[config.mk]
export PLATFORM = ihp-sg13g2
export DESIGN_NAME = mvu_csr_apb_initiator
export DESIGN_NICKNAME = d
export VERILOG_FILES = /design/src/rtl/mvu_csr_apb_initiator.sv
export SDC_FILE = /design/constraint.sdc
export NUM_CORES = 1
export LEC_CHECK = 0
export BUFFER_PORTS_ARGS = -buffer_cell sg13g2_buf_2
export CORE_ASPECT_RATIO = 0.6
export CORE_MARGIN = 25
export CORE_UTILIZATION = 44
export DETAILED_ROUTE_END_ITERATION = 8
export PLACE_DENSITY = 0.78
export SLEW_MARGIN = 30
export SYNTH_ARGS = -nofsm -noshare
export SYNTH_HDL_FRONTEND = slang
export SYNTH_SLANG_ARGS = --single-unit
[constraint.sdc]
create_clock -name clk -period 1.4 [get_ports clk]
set_clock_uncertainty 0.2 [all_clocks]
set_input_delay 0.14 -clock clk [delete_from_list [all_inputs] [get_ports clk]]
set_output_delay 0.14 -clock clk [all_outputs]
set_load 0.01 [all_outputs]
[src/rtl/mvu_csr_apb_initiator.sv]
// APB requester for MVU CSR accesses: decodes the CSR window, runs one two-phase
// APB transfer at a time and returns read data plus a 2-bit status code.
module mvu_csr_apb_initiator #(
    parameter int unsigned NMVU           = 8,
    parameter int unsigned APB_ADDR_WIDTH = 15,
    parameter int unsigned APB_DATA_WIDTH = 32,
    parameter logic [11:0] CSR_LO         = 12'hF20,
    parameter logic [11:0] CSR_HI         = 12'hF5C,
    parameter int unsigned TIMEOUT_CYCLES = 256,
    localparam int unsigned BMVUA          = (NMVU > 1) ? $clog2(NMVU) : 1,
    localparam int unsigned APB_STRB_WIDTH = APB_DATA_WIDTH / 8
) (
    input  logic                      clk,
    input  logic                      rst_n,
    input  logic                      req_valid,
    output logic                      req_ready,
    input  logic                      req_write,
    input  logic [BMVUA-1:0]          req_mvu,
    input  logic [11:0]               req_csr,
    input  logic [APB_DATA_WIDTH-1:0] req_wdata,
    output logic                      rsp_valid,
    input  logic                      rsp_ready,
    output logic [APB_DATA_WIDTH-1:0] rsp_rdata,
    output logic [1:0]                rsp_code,
    output logic [APB_ADDR_WIDTH-1:0] paddr,
    output logic                      psel,
    output logic                      penable,
    output logic                      pwrite,
    output logic [APB_DATA_WIDTH-1:0] pwdata,
    output logic [APB_STRB_WIDTH-1:0] pstrb,
    output logic [2:0]                pprot,
    input  logic [APB_DATA_WIDTH-1:0] prdata,
    input  logic                      pready,
    input  logic                      pslverr
);

    localparam int unsigned TCW     = (TIMEOUT_CYCLES > 1) ? $clog2(TIMEOUT_CYCLES) : 1;
    localparam int unsigned TO_LAST = (TIMEOUT_CYCLES == 0) ? 0 : TIMEOUT_CYCLES - 1;

    localparam logic [1:0] RSP_OK      = 2'b00;
    localparam logic [1:0] RSP_SLVERR  = 2'b01;
    localparam logic [1:0] RSP_DECERR  = 2'b10;
    localparam logic [1:0] RSP_TIMEOUT = 2'b11;

    typedef enum logic [1:0] {IDLE, SETUP, ACCESS, RESP} state_t;

    state_t                    state, state_nxt;
    logic                      req_ready_nxt, rsp_valid_nxt;
    logic                      psel_nxt, penable_nxt, pwrite_nxt;
    logic [APB_ADDR_WIDTH-1:0] paddr_nxt;
    logic [APB_DATA_WIDTH-1:0] pwdata_nxt, rsp_rdata_nxt;
    logic [APB_STRB_WIDTH-1:0] pstrb_nxt;
    logic [1:0]                rsp_code_nxt;
    logic [TCW-1:0]            tmo_cnt, tmo_cnt_nxt;
    logic                      csr_legal_c;

    assign pprot       = 3'b000;
    assign csr_legal_c = (req_csr >= CSR_LO) && (req_csr <= CSR_HI);

    // State and every output are registered; next values come from the block below.
    always_ff @(posedge clk or negedge rst_n) begin
        if (!rst_n) begin
            state     <= IDLE;
            req_ready <= 1'b1;
            psel      <= 1'b0;
            penable   <= 1'b0;
            pwrite    <= 1'b0;
            paddr     <= '0;
            pwdata    <= '0;
            pstrb     <= '0;
            rsp_valid <= 1'b0;
            rsp_rdata <= '0;
            rsp_code  <= '0;
            tmo_cnt   <= '0;
        end else begin
            state     <= state_nxt;
            req_ready <= req_ready_nxt;
            psel      <= psel_nxt;
            penable   <= penable_nxt;
            pwrite    <= pwrite_nxt;
            paddr     <= paddr_nxt;
            pwdata    <= pwdata_nxt;
            pstrb     <= pstrb_nxt;
            rsp_valid <= rsp_valid_nxt;
            rsp_rdata <= rsp_rdata_nxt;
            rsp_code  <= rsp_code_nxt;
            tmo_cnt   <= tmo_cnt_nxt;
        end
    end

    always_comb begin
        state_nxt     = state;
        req_ready_nxt = req_ready;
        psel_nxt      = psel;
        penable_nxt   = penable;
        pwrite_nxt    = pwrite;
        paddr_nxt     = paddr;
        pwdata_nxt    = pwdata;
        pstrb_nxt     = pstrb;
        rsp_valid_nxt = rsp_valid;
        rsp_rdata_nxt = rsp_rdata;
        rsp_code_nxt  = rsp_code;
        tmo_cnt_nxt   = tmo_cnt;

        unique case (state)
            IDLE: begin
                if (req_valid) begin
                    req_ready_nxt = 1'b0;
                    if (csr_legal_c) begin
                        state_nxt  = SETUP;
                        psel_nxt   = 1'b1;
                        paddr_nxt  = APB_ADDR_WIDTH'({req_mvu, req_csr});
                        pwrite_nxt = req_write;
                        pwdata_nxt = req_wdata;
                        pstrb_nxt  = {APB_STRB_WIDTH{req_write}};
                    end else begin
                        // Out-of-window CSR: answer immediately, never touch the bus.
                        state_nxt     = RESP;
                        rsp_valid_nxt = 1'b1;
                        rsp_code_nxt  = RSP_DECERR;
                        rsp_rdata_nxt = '0;
                    end
                end
            end
            SETUP: begin
                state_nxt   = ACCESS;
                penable_nxt = 1'b1;
                tmo_cnt_nxt = '0;
            end
            ACCESS: begin
                // pready wins over a timeout landing in the same cycle.
                if (pready) begin
                    state_nxt     = RESP;
                    psel_nxt      = 1'b0;
                    penable_nxt   = 1'b0;
                    rsp_valid_nxt = 1'b1;
                    rsp_code_nxt  = pslverr ? RSP_SLVERR : RSP_OK;
                    rsp_rdata_nxt = (!pwrite && !pslverr) ? prdata : '0;
                end else if ((TIMEOUT_CYCLES != 0) && (tmo_cnt == TCW'(TO_LAST))) begin
                    state_nxt     = RESP;
                    psel_nxt      = 1'b0;
                    penable_nxt   = 1'b0;
                    rsp_valid_nxt = 1'b1;
                    rsp_code_nxt  = RSP_TIMEOUT;
                    rsp_rdata_nxt = '0;
                end else begin
                    tmo_cnt_nxt = TCW'(tmo_cnt + 1'b1);
                end
            end
            RESP: begin
                if (rsp_ready) begin
                    state_nxt     = IDLE;
                    rsp_valid_nxt = 1'b0;
                    req_ready_nxt = 1'b1;
                end
            end
            default: state_nxt = IDLE;
        endcase
    end

endmodule

==> reports/results.ini, run 1 <==
[outcome]
status = complete, but fails checks
violations = fanout limit

[power]
p_seq_frac = 0.528
p_switching_mw = 1.92
p_total_mw = 9.32
comb_power_share = 0.206
swShare = 0.206
powerDensity_mw_per_mm2 = 823
clkPwrFrac = 0.266
leakagePower_nw = 382
ir_worst_vdd_v = 0.0137
internal_power_mw = 7.40

[cells_and_area]
most-common-layout-cells = 185 x buf_2, 95 x dfrbpq_1, 79 x dlygate4sd3_1, 44 x mux2_1, 41 x buf_1
layout_commonest_cell = buf_2
area_growth_pct = 58.0
drive_gt1_frac = 0.356
nNetsFinal = 714
fin_util = 0.730
antenna_cells = 0

[setup_path]
timing.rr.start = tmo_cnt[3]
required_ns = 1.38
timing.rr.end = tmo_cnt[6]
cp_max_fo = 8
crit_path_end_kind = register
r2r_cells = 6
startpoint_type = primary input
worstPathArrival_ns = 1.30
reg2reg_setup_slack_ns = 0.08
worstSetupPathType = in -> reg

[timing]
fin_crit_sh = 0.947
finalSetupViolCount = 0
max_freq_mhz = 754
drv_fanout = 1
maxSlewHeadroom = 0.913
rsz0062_at_grt = no
slew_viol_final = 0
fin_setup_tns_ns = 0
min_period_ns = 1.33
finalHoldViolations = 0
hold_ws_ns = 0.0347
worst_pin_slew_ns = 0.218

[floorplanning]
rows = 25
start_util = 0.462
floorplan.die.width_um = 215
dieArea_mm2 = 0.0320
core_mm2 = 0.0155
die_y_um = 149
ios = 179
num_tap_cells = 0

[clock_network]
cts_tree = built
numCtsBuffers = 17
insertion_delay_ns = 0.29
htree_levels = 4
clkSlewWorstSetupHoldPaths_ns = 0.03
ctsLongestPathBuffers = 2
cts_sinks = 96
cts-root-buf = buf_8

[grt]
grt_pass1_vias = 3866
antenna_found_initial = 0
grt_pass1_wl_mm = 29.9
metal3_usage = 0.152
metal2_usage = 0.193
busiest_layer = Metal2
grt_max_degree = 17
grtUsagemetal4 = 0.000279
grt_overflow = 0
grt_util_all_layers = 0.0853

[drt]
wl_per_cell_um = 32.4
drcViolationCount = 0
first_pass_iters = 5
avgViaCountPerCell = 5.48
drt_iter0_drc = 184
ant_nets = 0
wirelength_mm = 20.3
via_count = 3431

[yosys]
ys_warn_count = 1
synth_cells = 310
synth_seq_area_share = 0.656
netlist_area_mm2 = 0.00717
ys_types = 30
synth_seq_cells = 96
postSynthAreaPerCell_um2 = 23.1

[placed_design]
portBuffers = 175
place_congestion = 0.616
hpwl_mm = 15.1

[worst_hold_path]
hold_path.class = in -> reg
whs_path_depth = 4
min_to = rsp_code[0]
hp-start = pslverr

[job]
drv_cap = 0

state kept, by name, indices dropped and copies added (netlist names):
register and count:
pwdata 32, rsp_rdata 32, paddr 15, tmo_cnt 8, rsp_code 2, state 2, penable 1, psel 1
pstrb 1, req_ready 1, rsp_valid 1
synth_stat cells:
master	n	area, µm²
nor2_1	8	58.1
a21o_1	34	432
o21ai_1	6	54.4
a22oi_1	3	32.5
or3_1	1	12.7
xnor2_1	2	29.0
buf_2	4	36.3
nand3_1	3	27.2
nor4_1	1	10.9
or2_1	5	45.4
and2_1	35	318
buf_1	16	116
mux2_1	44	798
nand2b_1	4	36.3
a221oi_1	2	29.0
nor3_1	4	36.3
buf_8	1	23.6
dfrbpq_1	96	4700
nor3_2	1	16.3
buf_4	1	14.5
nand2_1	8	58.1
a21oi_1	8	72.6
xor2_1	2	29.0
inv_1	10	54.4
nor2b_1	3	27.2
and3_1	2	25.4
tielo	1	7.26
and4_1	2	29.0
or4_1	1	14.5
nand4_1	2	21.8
kinds of logic (layout without fill, tap and decap cells):
group | after synthesis | in the layout | share of synthesized area
XOR/XNOR | 4 | 4 | 0.00810
buffers and inverters | 32 | 346 | 0.0342
multiplexers | 44 | 44 | 0.111
flip-flops | 96 | 96 | 0.656
AND/OR/NAND/NOR | 80 | 80 | 0.103
other | 1 | 3 | 0.00101
AO/OA/AOI/OAI | 53 | 53 | 0.0865
how the worst max path moves through the flow:
stage	start	end	slack (ns)	cells after the start
floorplan	req_csr[6]	paddr[12]	-0.008	8
global placement	req_csr[6]	pwdata[8]	-0.11	8
detailed placement	req_csr[6]	pwdata[22]	-0.15	8
CTS	tmo_cnt[2]	rsp_rdata[3]	0.006	7
global route	tmo_cnt[3]	rsp_rdata[4]	0.01	7
finish	pready	rsp_code[0]	0.07	9
layer usage:
layer / up-vias / wire, µm
Metal4: 0 / 333
Metal3: 62 / 10200
Metal1: 1770 / -
Metal5: - / 0
Metal2: 1599 / 9680
power groups by stage:
stage / clock network [mW] / registers (mW) / logic [mW]
global route: 2.62 / 4.98 / 2.10
CTS: 2.51 / 4.91 / 1.90
floorplan: 0 / 5.00 / 0.628
global placement: 0 / 4.91 / 1.71
finish: 2.48 / 4.92 / 1.92
detailed placement: 0 / 4.94 / 1.76
worst max-delay path, cell delays in order:
cell	delay, ns
dlygate4sd3_1	0.36
buf_2	0.11
nand2b_1	0.10
a21oi_2	0.09
nor3_2	0.05
o21ai_1	0.09
buf_8	0.14
buf_1	0.08
mux2_1	0.15
layout make-up:
| type | instances | area, µm² |
|---|---|---|
| sequential | 96 | 4700 |
| fill | 617 | 4190 |
| timing repair buffer | 319 | 3550 |
| multi-input combinational | 181 | 2240 |
| clock buffer | 17 | 749 |
| inverter | 10 | 54.4 |
| tie | 3 | 21.8 |
stage by stage:
stage	std cells	setup WS, ns	cell area, µm²
after global placement	528	-0.112	9230
after floorplan	312	-0.00750	7230
after global routing	626	0.0142	11300
after detailed placement	528	-0.146	9230
after CTS	624	0.00552	11300
final	626	0.0736	11300
timing repair:
| item | CTS | global route |
|---|---|---|
| hold endpoints to repair | 85 | 0 |
| pin swaps | 0 | 4 |
| gates cloned | 0 | 0 |
| hold buffers | 79 | 0 |
| gates resized for setup | 1 | 6 |
| endpoints found under the setup margin | 1 | 37 |
| setup buffers | 0 | 2 |
Note: power is estimated with default switching activity, not from simulation.
==> run 2: changes to the inputs <==
- RECOVER_POWER: not set -> 50
==> reports/results.ini, run 2 (synthesis results as in run 1) <==
[outcome]
status = complete, but fails checks  ; unchanged
violations = fanout limit  ; unchanged

[grt]
grt_max_degree = 17  ; unchanged
antenna_found_initial = 0  ; unchanged
grt_util_all_layers = 0.0853  ; unchanged
grt_pass1_wl_mm = 29.9  ; unchanged
grt_pass1_vias = 3866  ; unchanged
grt_overflow = 0  ; unchanged

[drt]
ant_nets = 0  ; unchanged
avgViaCountPerCell = 5.46  ; was 5.48
first_pass_iters = 5  ; unchanged
wl_per_cell_um = 32.2  ; was 32.4 µm
dr_wl_metal4_um = 282  ; was 333 µm
drcViolationCount = 0  ; unchanged
dr_wl_metal3_mm = 10.3  ; was 10.2 mm
wirelength_mm = 20.2  ; was 20.3 mm
drt_iter0_drc = 194  ; was 184
via_count = 3417  ; was 3431
wl_metal2_mm = 9.62  ; was 9.68 mm

[timing]
timing.final.ws_setup_ns = 0.0700  ; was 0.0736 ns
drv_fanout = 1  ; unchanged
slew_viol_final = 0  ; unchanged
rsz0062_at_grt = no  ; unchanged
max_freq_mhz = 752  ; was 754 MHz
worst_pin_slew_ns = 0.220  ; was 0.218 ns
fin_crit_sh = 0.950  ; was 0.947
finalHoldViolations = 0  ; unchanged
min_period_ns = 1.33  ; about the same
maxSlewHeadroom = 0.912  ; was 0.913
fin_setup_tns_ns = 0  ; unchanged
finalSetupViolCount = 0  ; unchanged

[job]
drv_cap = 0  ; unchanged

[cells_and_area]
antenna_cells = 0  ; unchanged
layoutNonFillerInstCount = 626  ; unchanged
nNetsFinal = 714  ; unchanged
drive_gt1_frac = 0.209  ; was 0.356
largest_registers = pwdata (32), rsp_rdata (32), paddr (15)  ; unchanged
most-common-layout-cells = 133 x buf_1, 95 x buf_2, 95 x dfrbpq_1, 79 x dlygate4sd3_1, 44 x mux2_1  ; was 185 x buf_2, 95 x dfrbpq_1, 79 x dlygate4sd3_1, 44 x mux2_1, 41 x buf_1
layout_commonest_cell = buf_1  ; was buf_2
fill_cells = 676  ; was 617
fin_util = 0.718  ; was 0.730
area_growth_pct = 55.4  ; was 58.0%

[floorplanning]
die_y_um = 149  ; unchanged
num_tap_cells = 0  ; unchanged
floorplan.die.width_um = 215  ; unchanged
rows = 25  ; unchanged
core_mm2 = 0.0155  ; unchanged
dieArea_mm2 = 0.0320  ; unchanged
start_util = 0.462  ; unchanged
ios = 179  ; unchanged

[clock_network]
htree_levels = 4  ; unchanged
ctsLongestPathBuffers = 2  ; unchanged
numCtsBuffers = 17  ; unchanged
cts_tree = built  ; unchanged
clkSlewWorstSetupHoldPaths_ns = 0.03  ; about the same
insertion_delay_ns = 0.29  ; about the same
cts_sinks = 96  ; unchanged
cts-root-buf = buf_8  ; unchanged

[setup_path]
critical-path-max-stage-delay_ns = 0.36  ; about the same
cp-endpoint = rsp_code[0]  ; unchanged
required_ns = 1.37  ; was 1.38 ns
worstSetupPathType = in -> reg  ; unchanged
worst-path-stages = 9  ; unchanged
timing.rr.start = tmo_cnt[3]  ; unchanged
cp_top_family = buffers and inverters  ; unchanged
reg2reg_setup_slack_ns = 0.08  ; about the same
cpMaxStageDelayCell = dlygate4sd3_1  ; unchanged
crit_path_end_kind = register  ; unchanged
cp_max_fo = 8  ; unchanged
worstPathArrival_ns = 1.30  ; about the same
startpoint_type = primary input  ; unchanged
cp_cell_sequence = dlygate4sd3_1, buf_2, nand2b_1, a21oi_2, nor3_2, o21ai_1, buf_8, buf_1, mux2_1  ; unchanged
timing.rr.end = rsp_rdata[3]  ; was tmo_cnt[6]
startpoint = pready  ; unchanged
r2r_cells = 7  ; was 6
crit_buf_inv = 4  ; unchanged

[worst_hold_path]
hold_path.class = in -> reg  ; unchanged

[power]
swShare = 0.208  ; was 0.206
ir_worst_vdd_v = 0.0139  ; was 0.0137 V
internal_power_mw = 7.28  ; was 7.40 mW
comb_power_share = 0.196  ; was 0.206
p_seq_frac = 0.534  ; was 0.528
p_total_mw = 9.19  ; was 9.32 mW
powerDensity_mw_per_mm2 = 825  ; was 823 mW/mm²
clkPwrFrac = 0.270  ; was 0.266
p_switching_mw = 1.91  ; was 1.92 mW
leakagePower_nw = 378  ; was 382 nW

[placed_design]
dp_cells = 528  ; unchanged
portBuffers = 175  ; unchanged
place_congestion = 0.616  ; unchanged
hpwl_mm = 15.1  ; unchanged
place_ws_ns = -0.146  ; unchanged

-- run 2: changes by cell type in the layout (fill, tap and decap cells not counted) --
| cell | previous run | this run |
|---|---|---|
| buf_4 | 5 | 4 |
| buf_1 | 41 | 133 |
| buf_2 | 185 | 95 |
| buf_8 | 10 | 9 |
-- run 2: layout make-up --
cell class | instances | area (µm²) | share of cell area
flip-flops and latches | 96 | 4700 | 0.422
repair buffers | 319 | 3360 | 0.302
multi-input cells | 181 | 2240 | 0.201
clock buffers | 17 | 749 | 0.0673
tie cells | 3 | 21.8 | 0.00196
inverters | 10 | 54.4 | 0.00489
-- run 2: through the flow --
step	cell area, µm²	hold slack, ns
after floorplan	7230	0.00890
after global placement	9230	0.0760
after detailed placement	9230	0.0796
after CTS	11300	0.0134
after global routing	11100	0.0595
final	11100	0.0358
-- run 2: what timing repair did --
action,4_1_cts,5_1_grt
setup buffers,0,2
setup endpoints to repair,1,37
hold endpoints to repair,85,0
hold buffers,79,0
resized for setup,1,6
pin swaps,0,4
-- run 2: worst register-to-register path: stages, from the launching register on --
cell and delay (ns):
dfrbpq_1 0.19, and4_1 0.20, a21oi_2 0.09, nor3_2 0.08
o21ai_1 0.11, buf_8 0.12, buf_1 0.09, a21o_1 0.12
-- run 2: worst min-delay path by stage --
| stage | end | start | cells after the start | slack [ns] |
|---|---|---|---|---|
| after global placement | tmo_cnt[3] | tmo_cnt[3] | 2 | 0.08 |
| after detailed placement | tmo_cnt[3] | tmo_cnt[3] | 2 | 0.08 |
| after CTS | rsp_code[0] | pslverr | 4 | 0.01 |
| after floorplan | rsp_valid | rsp_ready | 1 | 0.009 |
| final | rsp_code[0] | pslverr | 4 | 0.04 |
| after global routing | rsp_code[0] | pslverr | 4 | 0.06 |
-- run 2: power by group through the flow --
stage                     registers (mW)  clock network [mW]  logic [mW]
final                               4.91                2.48        1.80
after global routing                4.96                2.62        1.98
after floorplan                     5.00                   0       0.628
after detailed placement            4.94                   0        1.76
after CTS                           4.91                2.51        1.90
after global placement              4.91                   0        1.71
-- run 2: per-layer routing --
layer,GRT usage,vias to the layer above,share of wire
Metal5,0,-,0
Metal4,0.000279,0,0.014
Metal3,0.152,53,0.51
Metal2,0.193,1594,0.48
Metal1,-,1770,-
==> run 3: changes to the inputs <==
- ABC_AREA: not set -> 1
- CORE_UTILIZATION: 44 -> 45
==> reports/results.ini, run 3 <==
[floorplanning]
num_tap_cells = 0  ; unchanged
rows = 26  ; was 25
die_y_um = 151  ; was 149 µm
core_mm2 = 0.0165  ; was 0.0155 mm²
floorplan.die.width_um = 218  ; was 215 µm
start_util = 0.463  ; was 0.462
ios = 179  ; unchanged
dieArea_mm2 = 0.0329  ; was 0.0320 mm²

[power]
p_total_mw = 8.57  ; was 9.19 mW
clkPwrFrac = 0.295  ; was 0.270
leakagePower_nw = 411  ; was 378 nW
p_seq_frac = 0.512  ; was 0.534
ir_worst_vdd_v = 0.0109  ; was 0.0139 V
powerDensity_mw_per_mm2 = 740  ; was 825 mW/mm²
internal_power_mw = 6.74  ; was 7.28 mW
comb_power_share = 0.193  ; was 0.196
swShare = 0.214  ; was 0.208
p_switching_mw = 1.84  ; was 1.91 mW

[grt]
grt_max_degree = 17  ; unchanged
grt_pass1_vias = 4174  ; was 3866
antenna_found_initial = 0  ; unchanged
grt_util_all_layers = 0.0868  ; was 0.0853
grt_pass1_wl_mm = 31.5  ; was 29.9 mm
grt_overflow = 0  ; unchanged

[setup_path]
crit_path_end_kind = register  ; unchanged
cpMaxStageDelayCell = dfrbpq_2  ; was dlygate4sd3_1
cp_cell_sequence = inv_1, nand2_2, nor2_2, nand2_2, nand2_2, nor2_2, nand2_2, buf_1, nand2_1, o21ai_1  ; was dlygate4sd3_1, buf_2, nand2b_1, a21oi_2, nor3_2, o21ai_1, buf_8, buf_1, mux2_1
cp_max_fo = 7  ; was 8
required_ns = 1.36  ; was 1.37 ns
cp_top_family = simple AND/OR/NAND/NOR gates  ; was buffers and inverters
reg2reg_setup_slack_ns = 0.05  ; was 0.08 ns
worstSetupPathType = reg -> reg  ; was in -> reg
startpoint_type = register  ; was primary input
worstPathArrival_ns = 1.30  ; about the same
crit_buf_inv = 2  ; was 4
critical-path-max-stage-delay_ns = 0.20  ; was 0.36 ns
cpMostUsedCell = nand2_2

[timing]
timing.final.ws_setup_ns = 0.0531  ; was 0.0700 ns
slew_viol_final = 0  ; unchanged
worst_pin_slew_ns = 0.235  ; was 0.220 ns
finalHoldViolations = 0  ; unchanged
rsz0062_at_grt = yes  ; was no
max_freq_mhz = 742  ; was 752 MHz
min_period_ns = 1.35  ; was 1.33 ns
finalSetupViolCount = 0  ; unchanged
drv_fanout = 1  ; unchanged
fin_crit_sh = 0.962  ; was 0.950
maxSlewHeadroom = 0.906  ; was 0.912

[yosys]
ys_warn_count = 1  ; unchanged
synth_most_common_cell = dfrbpq_1  ; unchanged
synth.top_cell.area_share = 0.617  ; was 0.656
synth.area.top_cells = dfrbpq_1 62%, o21ai_1 9.8%, nand2_1 8.6%  ; was dfrbpq_1 66%, mux2_1 11%, a21o_1 6.0%
synth_common_cells = 96 x dfrbpq_1, 93 x inv_1, 90 x nand2_1  ; was 96 x dfrbpq_1, 44 x mux2_1, 35 x and2_1
postSynthAreaPerCell_um2 = 17.1  ; was 23.1 µm²
synth_seq_area_share = 0.617  ; was 0.656
ys_types = 18  ; was 30
synth_seq_cells = 96  ; unchanged
synthFlopType = dfrbpq_1  ; unchanged
netlist_area_mm2 = 0.00762  ; was 0.00717 mm²
synth_cells = 445  ; was 310
synth_top_area_cell = dfrbpq_1  ; unchanged

[job]
drv_cap = 0  ; unchanged

[outcome]
violations = fanout limit  ; unchanged
status = complete, but fails checks  ; unchanged

[cells_and_area]
nNetsFinal = 860  ; was 714
fin_util = 0.703  ; was 0.718
largest_registers = pwdata (32), rsp_rdata (32), paddr (15)  ; unchanged
fin_area_mm2 = 0.0116  ; was 0.0111 mm²
drive_gt1_frac = 0.210  ; was 0.209
area_growth_pct = 51.9  ; was 55.4%
fill_cells = 753  ; was 676
most-common-layout-cells = 135 x buf_1, 100 x buf_2, 93 x inv_1, 92 x dfrbpq_1, 85 x nand2_1  ; was 133 x buf_1, 95 x buf_2, 95 x dfrbpq_1, 79 x dlygate4sd3_1, 44 x mux2_1
layout_commonest_cell = buf_1  ; unchanged
antenna_cells = 0  ; unchanged

[worst_hold_path]
hold_path.class = reg -> reg  ; was in -> reg

[drt]
dr_wl_metal3_mm = 8.29  ; was 10.3 mm
avgViaCountPerCell = 5.42  ; was 5.46
dr_wl_metal4_um = 716  ; was 282 µm
via_count = 4186  ; was 3417
wl_per_cell_um = 27.8  ; was 32.2 µm
first_pass_iters = 4  ; was 5
wirelength_mm = 21.5  ; was 20.2 mm
drt_iter0_drc = 258  ; was 194
dr.max_layer_used = Metal4  ; unchanged
wl_metal2_mm = 12.5  ; was 9.62 mm
drcViolationCount = 0  ; unchanged
ant_nets = 0  ; unchanged

[placed_design]
placed_cell_area_mm2 = 0.00951  ; was 0.00923 mm²
place_ws_ns = -0.363  ; was -0.146 ns
place_congestion = 0.602  ; was 0.616
hpwl_mm = 15.2  ; was 15.1 mm
portBuffers = 175  ; unchanged

[clock_network]
numCtsBuffers = 17  ; unchanged
htree_levels = 4  ; unchanged
cts_tree = built  ; unchanged
insertion_delay_ns = 0.30  ; was 0.29 ns
cts-root-buf = buf_8  ; unchanged
ctsLongestPathBuffers = 2  ; unchanged
clkSlewWorstSetupHoldPaths_ns = 0.03  ; about the same
cts_sinks = 96  ; unchanged

==> run 3: cell types whose count changed in the layout (fill, tap and decap cells not counted), sizes merged, moves of 5 or more <==
cell   delta
nand2    +94
mux2     -44
a21o     -34
and2     -35
o21ai    +76
nand3     +5
buf      +12
nor3      -5
inv      +83
==> run 3: repair_timing <==
item / CTS / global route
endpoints found under the setup margin: 19 / 47
pin swaps: 1 / 9
setup buffers: 0 / 11
gates resized for setup: 3 / 19
hold endpoints to repair: 83 / 0
hold buffers: 81 / 0
==> run 3: path summary, 6_finish.rpt <==
path                       cells past startpoint      from            to
max reg2reg                                   10  state[0]  rsp_rdata[1]
max in group asynchronous                      4     rst_n     pwdata[8]
min reg2reg                                    1  paddr[7]      paddr[7]
max                                           10  state[0]  rsp_rdata[1]
min                                            1  paddr[7]      paddr[7]
min in group asynchronous                      2     rst_n    pwdata[28]
==> run 3: stage by stage <==
stage	TNS [ns]	cells	hold slack, ns
after floorplan	0	447	0.0370
after global placement	0	662	0.0672
after detailed placement	-3.52	665	0.0733
after CTS	0	762	0.0776
after global routing	-0.334	772	0.0922
final	0	772	0.0770
==> run 3: power groups by stage <==
| stage | clock, mW | combinational (mW) | sequential (mW) |
|---|---|---|---|
| after floorplan | 0 | 0.711 | 4.46 |
| after global placement | 0 | 1.37 | 4.39 |
| after detailed placement | 0 | 1.40 | 4.40 |
| after CTS | 2.56 | 1.57 | 4.38 |
| after global routing | 2.67 | 1.82 | 4.42 |
| final | 2.53 | 1.66 | 4.39 |
==> run 3: worst reg2reg max path, delay by kind of cell, from the launching register on <==
kind,cells,stage delay [ns]
AO/OA/AOI/OAI,1,0.07
flip-flops,1,0.20
AND/OR/NAND/NOR,7,0.52
buffers and inverters,2,0.22
==> run 3: final cells by class <==
cell class,instances,area [µm²],share of cell area
Sequential cell,96,4710,0.407
Timing Repair Buffer,333,3610,0.312
Clock buffer,17,749,0.0647
Inverter,93,506,0.0437
Multi-Input combinational cell,230,1980,0.171
Tie cell,3,21.8,0.00188
==> run 3: routing by layer <==
layer | GRT usage | up-vias
Metal5 | 0 | -
Metal4 | 0.00194 | 0
Metal3 | 0.121 | 121
Metal2 | 0.241 | 1975
Metal1 | - | 2090
==> run 3: kinds of logic after synthesis <==
family | count (synthesis) | share of synthesized area
other cells | 1 | 0.000952
flops | 96 | 0.617
simple gates | 135 | 0.143
buf+inv | 118 | 0.126
compound gates | 95 | 0.113
